--- config.mk ---
export PLATFORM = asap7
export DESIGN_NAME = als_light_monitor
export DESIGN_NICKNAME = d
export VERILOG_FILES = /design/src/rtl/als_light_monitor_pkg.sv /design/src/rtl/als_sample_timer.sv /design/src/rtl/als_light_monitor.sv
export SDC_FILE = /design/constraint.sdc
export NUM_CORES = 1
export LEC_CHECK = 0
export BUFFER_PORTS_ARGS = -buffer_cell BUFx2_ASAP7_75t_R
export CAP_MARGIN = 30
export CORE_UTILIZATION = 41
export CORNER = BC
export DETAILED_ROUTE_END_ITERATION = 10
export SETUP_SLACK_MARGIN = 2.0
export SYNTH_ARGS = -nofsm -noshare
export SYNTH_HDL_FRONTEND = slang
export SYNTH_HIERARCHICAL = 1
export SYNTH_MINIMUM_KEEP_SIZE = 0
export SYNTH_SLANG_ARGS = --single-unit
--- constraint.sdc ---
# times in ps, capacitances in fF
create_clock -name clk -period 590 [get_ports clk]
set_input_delay 118 -clock clk [delete_from_list [all_inputs] [get_ports clk]]
set_output_delay 118 -clock clk [all_outputs]
set_load 1 [all_outputs]
--- src/rtl/als_light_monitor_pkg.sv ---
// Shared constants for the ambient-light monitor: FSM encodings, min/max
// reset values and the hysteresis decision used by the dark flag.
package als_light_monitor_pkg;

    // Fill/run state encodings
    localparam logic [0:0] S_FILL = 1'b0;
    localparam logic [0:0] S_RUN  = 1'b1;

    // min starts at the top of the range and max at the bottom so the first
    // accepted sample replaces both
    localparam logic [7:0] MIN_INIT = 8'hFF;
    localparam logic [7:0] MAX_INIT = 8'h00;

    // Hysteresis: below lo -> dark, above hi -> light, in between -> hold
    function automatic logic hyst_next(input logic        cur,
                                       input logic [7:0]  a,
                                       input int unsigned lo,
                                       input int unsigned hi);
        logic r;
        r = cur;
        if (32'(a) < lo)
            r = 1'b1;
        else if (32'(a) > hi)
            r = 1'b0;
        return r;
    endfunction

endpackage

--- src/rtl/als_sample_timer.sv ---
// Free-running sample period counter: counts 0..SAMPLE_PERIOD-1 and wraps,
// stb is high for the whole cycle in which the count is at its last value.
module als_sample_timer
    import als_light_monitor_pkg::*;
#(
    parameter int unsigned SAMPLE_PERIOD = 1000
) (
    input  logic clk,
    input  logic rst_n,
    input  logic clear,
    output logic stb
);

    localparam int unsigned CW = (SAMPLE_PERIOD > 2) ? $clog2(SAMPLE_PERIOD) : 1;
    localparam logic [CW-1:0] LAST = CW'(SAMPLE_PERIOD - 1);

    logic [CW-1:0] r_cnt;

    // Period counter; clear restarts the period from zero
    always_ff @(posedge clk or negedge rst_n) begin
        if (!rst_n)
            r_cnt <= '0;
        else if (clear || r_cnt == LAST)
            r_cnt <= '0;
        else
            r_cnt <= r_cnt + CW'(1);
    end

    assign stb = (r_cnt == LAST);

endmodule

--- src/rtl/als_light_monitor.sv ---
// Ambient light statistics: periodic sampling of an 8-bit light level into
// an N-deep window, windowed mean with fill tracking, a hysteresis dark flag
// and running min/max since reset or clear.
module als_light_monitor
    import als_light_monitor_pkg::*;
#(
    parameter int unsigned SAMPLE_PERIOD = 1000,
    parameter int unsigned AVG_LOG2      = 3,
    parameter int unsigned TH_LOW        = 40,
    parameter int unsigned TH_HIGH       = 60
) (
    input  logic       clk,
    input  logic       rst_n,
    input  logic [7:0] value,
    input  logic       clear,
    output logic       sample_stb,
    output logic [7:0] avg,
    output logic       avg_valid,
    output logic       dark,
    output logic [7:0] min_val,
    output logic [7:0] max_val
);

    localparam int unsigned N  = 1 << AVG_LOG2;
    localparam int unsigned SW = 8 + AVG_LOG2;
    localparam int unsigned AW = AVG_LOG2;

    logic            w_tmr_stb;
    logic            w_sample;
    logic [7:0]      w_oldest;
    logic [SW-1:0]   w_sum_next;
    logic [7:0]      w_avg_next;

    logic [7:0]      r_buf [N];
    logic [AW-1:0]   r_wptr;
    logic [SW-1:0]   r_sum;
    logic [AW-1:0]   r_fill_cnt;
    logic [0:0]      r_state;
    logic            r_upd;
    logic [7:0]      r_avg;
    logic            r_avg_valid;
    logic            r_dark;
    logic [7:0]      r_min;
    logic [7:0]      r_max;

    als_sample_timer #(
        .SAMPLE_PERIOD (SAMPLE_PERIOD)
    ) u_timer (
        .clk   (clk),
        .rst_n (rst_n),
        .clear (clear),
        .stb   (w_tmr_stb)
    );

    // A sample coinciding with clear is dropped entirely, strobe included
    assign w_sample   = w_tmr_stb & ~clear;
    assign sample_stb = w_sample;

    // The entry under the write pointer is the one about to be overwritten.
    // Intermediate wrap in sum+value-oldest is harmless: the result always
    // fits SW bits because it is the sum of N bytes.
    assign w_oldest   = r_buf[r_wptr];
    assign w_sum_next = r_sum + SW'(value) - SW'(w_oldest);
    assign w_avg_next = r_sum[SW-1:AW];

    // Circular window, write pointer and running sum
    always_ff @(posedge clk or negedge rst_n) begin
        if (!rst_n) begin
            for (int i = 0; i < int'(N); i++) r_buf[i] <= '0;
            r_wptr <= '0;
            r_sum  <= '0;
        end else if (clear) begin
            for (int i = 0; i < int'(N); i++) r_buf[i] <= '0;
            r_wptr <= '0;
            r_sum  <= '0;
        end else if (w_sample) begin
            r_buf[r_wptr] <= value;
            r_wptr        <= r_wptr + AW'(1);
            r_sum         <= w_sum_next;
        end
    end

    // Fill tracking: S_RUN once N real samples are in the window
    always_ff @(posedge clk or negedge rst_n) begin
        if (!rst_n) begin
            r_state    <= S_FILL;
            r_fill_cnt <= '0;
        end else if (clear) begin
            r_state    <= S_FILL;
            r_fill_cnt <= '0;
        end else if (w_sample && r_state == S_FILL) begin
            if (r_fill_cnt == AW'(N - 1))
                r_state <= S_RUN;
            else
                r_fill_cnt <= r_fill_cnt + AW'(1);
        end
    end

    // One-cycle marker that the sum just changed; avg follows on the next edge
    always_ff @(posedge clk or negedge rst_n) begin
        if (!rst_n)
            r_upd <= 1'b0;
        else if (clear)
            r_upd <= 1'b0;
        else
            r_upd <= w_sample;
    end

    // Registered mean, validity and dark flag, all moving on the same edge
    always_ff @(posedge clk or negedge rst_n) begin
        if (!rst_n) begin
            r_avg       <= '0;
            r_avg_valid <= 1'b0;
            r_dark      <= 1'b0;
        end else if (clear) begin
            r_avg       <= '0;
            r_avg_valid <= 1'b0;
            r_dark      <= 1'b0;
        end else if (r_upd) begin
            r_avg <= w_avg_next;
            if (r_state == S_RUN) begin
                r_avg_valid <= 1'b1;
                r_dark      <= hyst_next(r_dark, w_avg_next, TH_LOW, TH_HIGH);
            end
        end
    end

    // Extremes of raw samples since reset or clear
    always_ff @(posedge clk or negedge rst_n) begin
        if (!rst_n) begin
            r_min <= MIN_INIT;
            r_max <= MAX_INIT;
        end else if (clear) begin
            r_min <= MIN_INIT;
            r_max <= MAX_INIT;
        end else if (w_sample) begin
            if (value < r_min) r_min <= value;
            if (value > r_max) r_max <= value;
        end
    end

    assign avg       = r_avg;
    assign avg_valid = r_avg_valid;
    assign dark      = r_dark;
    assign min_val   = r_min;
    assign max_val   = r_max;

endmodule

==> results.cfg, run 1 <==
[finish]
antenna_cells = 0
fillerInstances = 1177
multiInputGateArea_um2 = 47.7
regArea_um2 = 45.1
area_delta_synth_final_pct = 13.5
final_layout_size_suffix_gt1_frac = 0.359
finalNonFillerCells = 928
final_nets = 820

[place]
place_congestion = 0.559
io_buffers = 37
place_inst = 895
dp_hpwl_um = 1390

[sta]
final.setup.tns_ps = 0
period_share = 0.863
hold_viol_final = 0
finClkSkew_ps = 3.91
period_needed_ps = 509
slew-limit-headroom = 0.550
setup-violations-final = 0
drv_slew = 0
fmax_ghz = 1.96
worst_pin_slew_ps = 144
rsz0062_at_grt = no

[die]
die_area_um2 = 310
num_rows = 57
core_area_um2 = 239
fp.dieH_um = 17.6
fp.dieW_um = 17.6
initial_core_util = 0.417
ioPinCount = 38

[logic_synthesis]
synth.avg_cell_area_um2 = 0.147
yosysWarningCount = 33
ys_types = 39
syn_area_um2 = 99.8
seq_area_frac_synth = 0.452
yosysTopAreaCell = DFFASRHQNx1
yosys-top-cells-count = DFFASRHQNx1 (119), NAND2x1 (102), OA211x2 (93)
yosys-top-cells-area = DFFASRHQNx1 (45%), OA211x2 (11%), NAND2x1 (8.9%), BUFx2 (3.8%), AND2x2 (3.5%)
synth_cells = 677
synth_most_common_cell = DFFASRHQNx1
ys.flop_type = DFFASRHQNx1
synth-seq-cells = 119
yosysTopAreaCellShare = 0.452
async_flop_share = 1.00

[critical_path]
reg2reg_depth = 15
crit_type = flip-flop to flip-flop
cp_common_cell = AO21x1
start_kind = flip-flop
cp-startpoint = r_wptr[1]$_DFFE_PN0P_
worst_path_largest_cell_delay_ps = 83
crit_family = compound AO/OA/AOI/OAI gates
arrival_ps = 556
cp_slowest_cell = FAx1
regToRegSetupSlack_ps = 81
r2r-end = r_sum[10]$_DFFE_PN0P_
cp.required_ps = 637
crit_path_max_fanout = 17
end_kind = flip-flop
crit_buf_inv = 1
rr_startpoint = r_wptr[1]$_DFFE_PN0P_
worstPathCellList = INVx1 > AO21x1 > OA22x2 > OA211x2 > NOR2x1 > FAx1 > MAJx2 > AO221x1 > AO21x1 > MAJx2 > OAI21x1 > OR4x1 > AO21x1 > XNOR2x2 > NOR2x1

[clocking]
ctsHtreeMaxLevel = 4
cts_tree = done
path_clk_slew_ps = 12
numCtsBuffers = 17
clk_latency_ps = 63
cts.sinks = 119
holdBufCountCts = 0
root_buffer = BUFx4
cts.repair.resized = 0
cts.path.max_buffers = 2
cts_setup_buffers = 0

[power_and_ir_drop]
internal_power_mw = 0.402
irDropWorstVdd_mv = 1.95
p_sw_frac = 0.313
p_sw_mw = 0.183
p_leak_nw = 59.1
powerDensity_nw_per_um2 = 5160
p_comb_frac = 0.095
power_mw = 0.585
clock_power_share = 0.609
power_frac_seq = 0.295

[global_route]
grt_pass1_wl_um = 3280
gr-total-overflow = 0
track_usage = 0.0843
grt_start_max_net_pins = 97
grt_pass1_vias = 6177

[detailed_routing]
remaining_drc_errors = 0
ant_nets = 0
drt-total-wl_um = 2100
dr.first_iter.drc_count = 235
via_count = 6806
avgRoutedWirePerCell_um = 2.26
dr.pass1.iters = 4
viasPerCell = 7.33

[hold_path]
min_to = avg_valid$_DFFE_PN0P_
worstHoldStart = avg_valid$_DFFE_PN0P_
hold_path_class = flip-flop to flip-flop
holdPathStages = 1

[job]
maxCapViolations = 0

[status]
outcome = finished clean
registers in the layout, indices dropped and copies added (netlist names):
register / flops
avg: 8
min_val: 8
r_sum: 11
r_fill_cnt: 3
r_upd: 1
r_buf: 64
dark: 1
u_timer/r_cnt: 10
avg_valid: 1
max_val: 8
r_wptr: 3
r_state: 1
metal layers:
metal	track usage	up-vias	share of wire	wire (um)
M7	0	-	0	0
M6	0	0	0	0
M5	0.0206	0	0.021	45
M4	0.0196	48	0.075	158
M3	0.168	347	0.50	1050
M2	0.206	3969	0.40	842
M1	-	2442	-	-
how the worst max path moves through the flow:
| stage | end | depth (start not counted) |
|---|---|---|
| 2_1_floorplan | r_sum[10]$_DFFE_PN0P_ | 20 |
| 3_3_place_gp | r_sum[10]$_DFFE_PN0P_ | 15 |
| 3_5_place_dp | r_sum[10]$_DFFE_PN0P_ | 15 |
| 4_1_cts | r_sum[10]$_DFFE_PN0P_ | 15 |
| 5_1_grt | r_sum[10]$_DFFE_PN0P_ | 15 |
| 6_report | r_sum[10]$_DFFE_PN0P_ | 15 |
logic make-up (layout without fill, tap and decap cells):
group / Yosys count / after routing / synth area share
and+or+nand+nor: 216 / 216 / 0.192
xor gates and xnor gates: 22 / 22 / 0.0353
AOI/OAI and AO/OA: 189 / 189 / 0.221
adders and majority gates: 18 / 18 / 0.0295
DFF: 119 / 119 / 0.452
other: 2 / 119 / 0.000876
buffers and inverters: 111 / 131 / 0.0691
cells in the final DEF, fill, tap and decap left out, types with 3 or more instances in the layout:
master and instances:
AO221x1 3, AND2x2 40, BUFx2 36, OA222x2 8, NOR2x1 16, XNOR2x2 14
MAJx2 10, INVx1 53, AND3x1 13, AOI21x1 14, DFFASRHQNx1 119, AO22x1 3
OA21x2 17, OR3x1 21, BUFx10 16, INVx3 3, TIEHIx1 119, OR4x1 5
AND4x1 3, OA211x2 93, XOR2x2 8, FAx1 8, OR2x2 10, OA22x2 7
INVx5 4, NAND2x1 102, AO21x1 27, OAI21x1 9, BUFx3 7
worst register-to-register path, stage by stage (launching register included):
cell and delay (ps):
DFFASRHQNx1 79, INVx1 61, AO21x1 33, OA22x2 18, OA211x2 26, NOR2x1 11, FAx1 83, MAJx2 40
AO221x1 22, AO21x1 21, MAJx2 22, OAI21x1 15, OR4x1 16, AO21x1 15, XNOR2x2 26, NOR2x1 7
power by group through the flow:
stage	Combinational [mW]	Clock, mW	Sequential (mW)
after global routing	0.0589	0.371	0.173
final	0.0558	0.357	0.173
after detailed placement	0.0547	0	0.177
after floorplan	0.0423	0	0.177
after global placement	0.0532	0	0.177
after CTS	0.0548	0.359	0.173
area by class of cell:
class / count / share of cell area
clock buffers: 21 / 0.0369
clock inverters: 11 / 0.0127
inverters: 54 / 0.0217
multi-input cells: 445 / 0.421
flip-flops and latches: 119 / 0.398
well taps: 114 / 0.0293
tie cells: 119 / 0.0459
repair buffers: 45 / 0.0342
metrics by stage:
step / hold slack [ps] / utilization / cell area [um^2] / setup slack, ps
floorplan: 38.3 / - / 105 / 130
global placement: 39.7 / 0.447 / 107 / 101
detailed placement: 39.7 / 0.449 / 107 / 92.2
CTS: 39.9 / 0.472 / 113 / 86.2
global route: 41.5 / 0.474 / 113 / 70.4
finish: 39.3 / 0.474 / 113 / 80.7
No activity file was read; power rests on OpenSTA's default activity.
==> inputs of run 2 (changes only) <==
CELL_PAD_IN_SITES_DETAIL_PLACEMENT = 2   (was unset)
CELL_PAD_IN_SITES_GLOBAL_PLACEMENT = 2   (was unset)
MAX_ROUTING_LAYER = M5   (was unset)
PLACE_DENSITY_LB_ADDON = 0.1   (was unset)
==> run 2 against run 1 <==
Compared with the run above: final cell count unchanged; clock-buffer cell count up 3; largest cell class unchanged; global-route usage is 4.0 points higher; die area is the same; highest routed layer unchanged; hold slack improved by 1.7 ps; clock skew shrank 0.20 ps; core utilization barely moved; total power is 4.0% higher; sequential power hardly changed; sequential share of layout area barely moved.
==> results.cfg, run 2 (synthesis gave the netlist of run 1 again) <==
[status]
outcome = finished clean

[clocking]
clk_latency_ps = 62
cts.path.max_buffers = 2
numCtsBuffers = 17
path_clk_slew_ps = 11
holdBufCountCts = 0
ctsHtreeMaxLevel = 4
cts_tree = done
root_buffer = BUFx4
cts_setup_buffers = 0
cts.repair.resized = 0
cts.sinks = 119

[finish]
final_layout_size_suffix_gt1_frac = 0.359
final_cell_mix = DFFASRHQNx1 (119), TIEHIx1 (119), NAND2x1 (102)
multiInputGateArea_um2 = 47.7
top_regs = r_buf: 64 flops, r_sum: 11 flops, u_timer/r_cnt: 10 flops
regArea_um2 = 45.1
top_register = r_buf
fillerInstances = 1472
fin_util = 0.473
largest_register_ffs = 64
antenna_cells = 0
final_nets = 820
area_delta_synth_final_pct = 13.5

[detailed_routing]
viasPerCell = 7.38
dr.first_iter.drc_count = 185
via_count = 6853
ant_nets = 0
remaining_drc_errors = 0
drt-total-wl_um = 2370
dr.pass1.iters = 4
avgRoutedWirePerCell_um = 2.55

[sta]
slew-limit-headroom = 0.393
fmax_ghz = 2.05
hold_viol_final = 0
rsz0062_at_grt = no
worst_pin_slew_ps = 194
period_needed_ps = 488
setup-violations-final = 0
period_share = 0.827
final.setup.tns_ps = 0
drv_slew = 0
finClkSkew_ps = 3.71

[critical_path]
worstPathCellList = INVx1 > AO21x1 > OA22x2 > OA211x2 > NOR2x1 > FAx1 > MAJx2 > AO221x1 > AO21x1 > MAJx2 > OAI21x1 > OR4x1 > AO21x1 > XNOR2x2 > NOR2x1
cp_slowest_cell = FAx1
reg2reg_depth = 15
cp.required_ps = 636
crit_type = flip-flop to flip-flop
rr_startpoint = r_wptr[1]$_DFFE_PN0P_
crit_family = adder cells
crit_path_max_fanout = 17
regToRegSetupSlack_ps = 102
cp_common_cell = AO21x1
start_kind = flip-flop
end_kind = flip-flop
worst_path_largest_cell_delay_ps = 86
crit_buf_inv = 1
arrival_ps = 534
r2r-end = r_sum[10]$_DFFE_PN0P_

[power_and_ir_drop]
p_leak_nw = 59.5
irDropWorstVdd_mv = 1.67
powerDensity_nw_per_um2 = 5370

[place]
io_buffers = 37
dp_hpwl_um = 1550
place_congestion = 0.587

[global_route]
grt_pass1_wl_um = 3680
grt_start_max_net_pins = 97
grt_pass1_vias = 6644
gr-total-overflow = 0
track_usage = 0.124

[hold_path]
min_to = avg_valid$_DFFE_PN0P_
hold_path_class = flip-flop to flip-flop
worstHoldStart = avg_valid$_DFFE_PN0P_
holdPathStages = 1

[die]
initial_core_util = 0.417
die_area_um2 = 310
fp.dieH_um = 17.6
num_rows = 57
fp.dieW_um = 17.6
ioPinCount = 38
core_area_um2 = 239

[job]
maxCapViolations = 0
-- run 2: changes by cell type in the layout (fill, tap and decap cells not counted), sizes merged --
cell     before  now
BUF          66   69
CKINVDC       2    0
INV          63   62
-- run 2: worst max path at each step --
stage / cells past startpoint / endpoint / startpoint
final: 15 / r_sum[10]$_DFFE_PN0P_ / r_wptr[1]$_DFFE_PN0P_
after global routing: 15 / r_sum[10]$_DFFE_PN0P_ / r_wptr[1]$_DFFE_PN0P_
after CTS: 15 / r_sum[10]$_DFFE_PN0P_ / r_wptr[1]$_DFFE_PN0P_
after detailed placement: 15 / r_sum[10]$_DFFE_PN0P_ / r_wptr[1]$_DFFE_PN0P_
after global placement: 15 / r_sum[10]$_DFFE_PN0P_ / r_wptr[1]$_DFFE_PN0P_
after floorplan: 20 / r_sum[10]$_DFFE_PN0P_ / r_wptr[0]$_DFFE_PN0P_
-- run 2: report_power, final --
part | switching (mW) | internal [mW] | total [mW]
sequential | 0.000888 | 0.172 | 0.173
combinational | 0.0364 | 0.0200 | 0.0565
clock | 0.140 | 0.239 | 0.379
total | 0.177 | 0.431 | 0.608
-- run 2: cell type report --
type / instances / area share
Clock inverter: 8 / 0.00592
Clock buffer: 24 / 0.0431
Multi-Input combinational cell: 445 / 0.421
Tap cell: 114 / 0.0293
Timing Repair Buffer: 45 / 0.0342
Tie cell: 119 / 0.0459
Sequential cell: 119 / 0.398
Inverter: 54 / 0.0218
-- run 2: metrics by stage --
step	setup WS (ps)	std cells	area (um^2)	hold slack [ps]	power (mW)
6_report	102	928	113	41.0	0.608
5_1_grt	87.2	928	113	42.4	0.626
4_1_cts	103	927	113	41.2	0.610
3_5_place_dp	114	895	107	40.9	0.232
3_3_place_gp	123	894	107	40.0	0.231
2_1_floorplan	130	794	105	38.3	0.219
-- run 2: layer usage --
layer  track usage  vias to the layer above  part of all wire  wire length, um
M2           0.223                     4102              0.40              953
M5          0.0237                        0             0.023               54
M7               -                        -                 0                0
M3           0.201                      259              0.53             1250
M1               -                     2442                 -                -
M4          0.0161                       50             0.046              109
M6               -                        0                 0                0
==> inputs of run 3 (changes only) <==
clock period = 490 ps   (was 590 ps; I/O delays follow)
==> run 3 against run 2 <==
Compared with the run above: die area did not move; sequential power increased by 20%; combinational power up 21%; register-to-register slack lost 80 ps; sequential share of layout area decreased by 0.061 points; clock skew rose by 2.5 ps; clock-buffer cell count is 1 lower; routed wire length shrank 1.9%; core utilization up 0.073 points; clock power is 10% higher; global-route usage is 0.18 points lower; maximum frequency up 4.3%; critical path type unchanged; critical endpoint unchanged.
==> results.cfg, run 3 (synthesis gave the netlist of run 1 again) <==
[status]
outcome = finished clean

[finish]
fillerInstances = 1450
area_delta_synth_final_pct = 13.6
final_cell_mix = DFFASRHQNx1 (119), TIEHIx1 (119), NAND2x1 (102)
top_register = r_buf
final_layout_size_suffix_gt1_frac = 0.364
top_regs = r_buf: 64 flops, r_sum: 11 flops, u_timer/r_cnt: 10 flops
antenna_cells = 0
fin_util = 0.474
largest_register_ffs = 64
final_nets = 827

[global_route]
track_usage = 0.122
grt_pass1_wl_um = 3640
gr-total-overflow = 0
grt_pass1_vias = 6642
grt_start_max_net_pins = 97

[clocking]
cts_tree = done
ctsHtreeMaxLevel = 4
root_buffer = BUFx4
cts.repair.resized = 0
cts.path.max_buffers = 2
holdBufCountCts = 0
numCtsBuffers = 17
path_clk_slew_ps = 11
cts.sinks = 119
cts_setup_buffers = 0
clk_latency_ps = 63

[sta]
slew-limit-headroom = 0.578
finClkSkew_ps = 6.23
fmax_ghz = 2.14
period_share = 0.955
hold_viol_final = 0
period_needed_ps = 468
worst_pin_slew_ps = 135
final.setup.tns_ps = 0
drv_slew = 0
rsz0062_at_grt = no
setup-violations-final = 0

[critical_path]
rr_startpoint = r_wptr[1]$_DFFE_PN0P_
crit_type = flip-flop to flip-flop
start_kind = flip-flop
end_kind = flip-flop
reg2reg_depth = 16
cp.required_ps = 535
arrival_ps = 513
regToRegSetupSlack_ps = 22
r2r-end = r_sum[10]$_DFFE_PN0P_
crit_path_max_fanout = 21

[detailed_routing]
remaining_drc_errors = 0
via_count = 6747
ant_nets = 0
avgRoutedWirePerCell_um = 2.48
dr.pass1.iters = 4
viasPerCell = 7.22
dr.first_iter.drc_count = 208
drt-total-wl_um = 2320

[die]
num_rows = 57
ioPinCount = 38
die_area_um2 = 310
core_area_um2 = 239
fp.dieH_um = 17.6
fp.dieW_um = 17.6
initial_core_util = 0.417

[place]
place_congestion = 0.610
io_buffers = 37
dp_hpwl_um = 1560

[hold_path]
hold_path_class = input pin to asynchronous set/reset pin

[power_and_ir_drop]
powerDensity_nw_per_um2 = 6130
irDropWorstVdd_mv = 2.23
p_leak_nw = 59.7

[job]
maxCapViolations = 0
run 3: cell types whose count changed in the layout (fill, tap and decap cells not counted), sizes merged:
| cell | before | now |
|---|---|---|
| INV | 62 | 63 |
| BUF | 69 | 75 |
run 3: power breakdown:
group          switching, mW  internal, mW
Sequential           0.00105         0.207
Clock                  0.169         0.250
Combinational         0.0436        0.0249
Total                  0.213         0.482
run 3: worst max path at each step:
stage	from	end
6_report	r_wptr[1]$_DFFE_PN0P_	r_sum[10]$_DFFE_PN0P_
5_1_grt	r_wptr[1]$_DFFE_PN0P_	r_sum[10]$_DFFE_PN0P_
4_1_cts	r_wptr[1]$_DFFE_PN0P_	r_sum[10]$_DFFE_PN0P_
3_5_place_dp	r_wptr[1]$_DFFE_PN0P_	r_sum[10]$_DFFE_PN0P_
3_3_place_gp	r_wptr[1]$_DFFE_PN0P_	r_sum[10]$_DFFE_PN0P_
2_1_floorplan	r_wptr[0]$_DFFE_PN0P_	r_sum[10]$_DFFE_PN0P_
run 3: worst max-delay path: stages, from the launching register on:
cell and delay [ps]:
DFFASRHQNx1 57, BUFx3 34, AND2x2 22, AO21x1 15, OA22x2 18, OA211x2 26
NOR2x1 10, FAx1 82, MAJx2 40, AO221x1 22, AO21x1 20, MAJx2 22
OAI21x1 15, OR4x1 16, AO21x1 15, XNOR2x2 26, NOR2x1 7
run 3: final cells by class:
| class | instances | area [um^2] | area share |
|---|---|---|---|
| multi-input cells | 445 | 47.7 | 0.421 |
| tie cells | 119 | 5.21 | 0.0459 |
| well taps | 114 | 3.32 | 0.0293 |
| inverters | 54 | 2.46 | 0.0217 |
| flip-flops and latches | 119 | 45.1 | 0.398 |
| clock inverters | 9 | 0.787 | 0.00694 |
| clock buffers | 23 | 4.27 | 0.0377 |
| repair buffers | 52 | 4.55 | 0.0401 |
run 3: routing by layer:
metal | GRT usage | up-vias | wire, um
M4 | 0.0178 | 43 | 97
M5 | 0.0159 | 0 | 40
M1 | - | 2456 | -
M7 | - | - | 0
M2 | 0.217 | 4035 | 951
M3 | 0.204 | 213 | 1230
M6 | - | 0 | 0
run 3: per-stage QoR:
stage                     power [mW]  hold WS (ps)  std cells  area [um^2]  setup slack [ps]
after global routing           0.716          31.9        935          113              8.07
after floorplan                0.264          38.3        794          105              29.7
final                          0.695          35.5        935          113              22.2
after CTS                      0.697          40.3        933          113              21.8
after detailed placement       0.279          40.1        901          108              25.4
after global placement         0.278          39.9        901          108              34.8
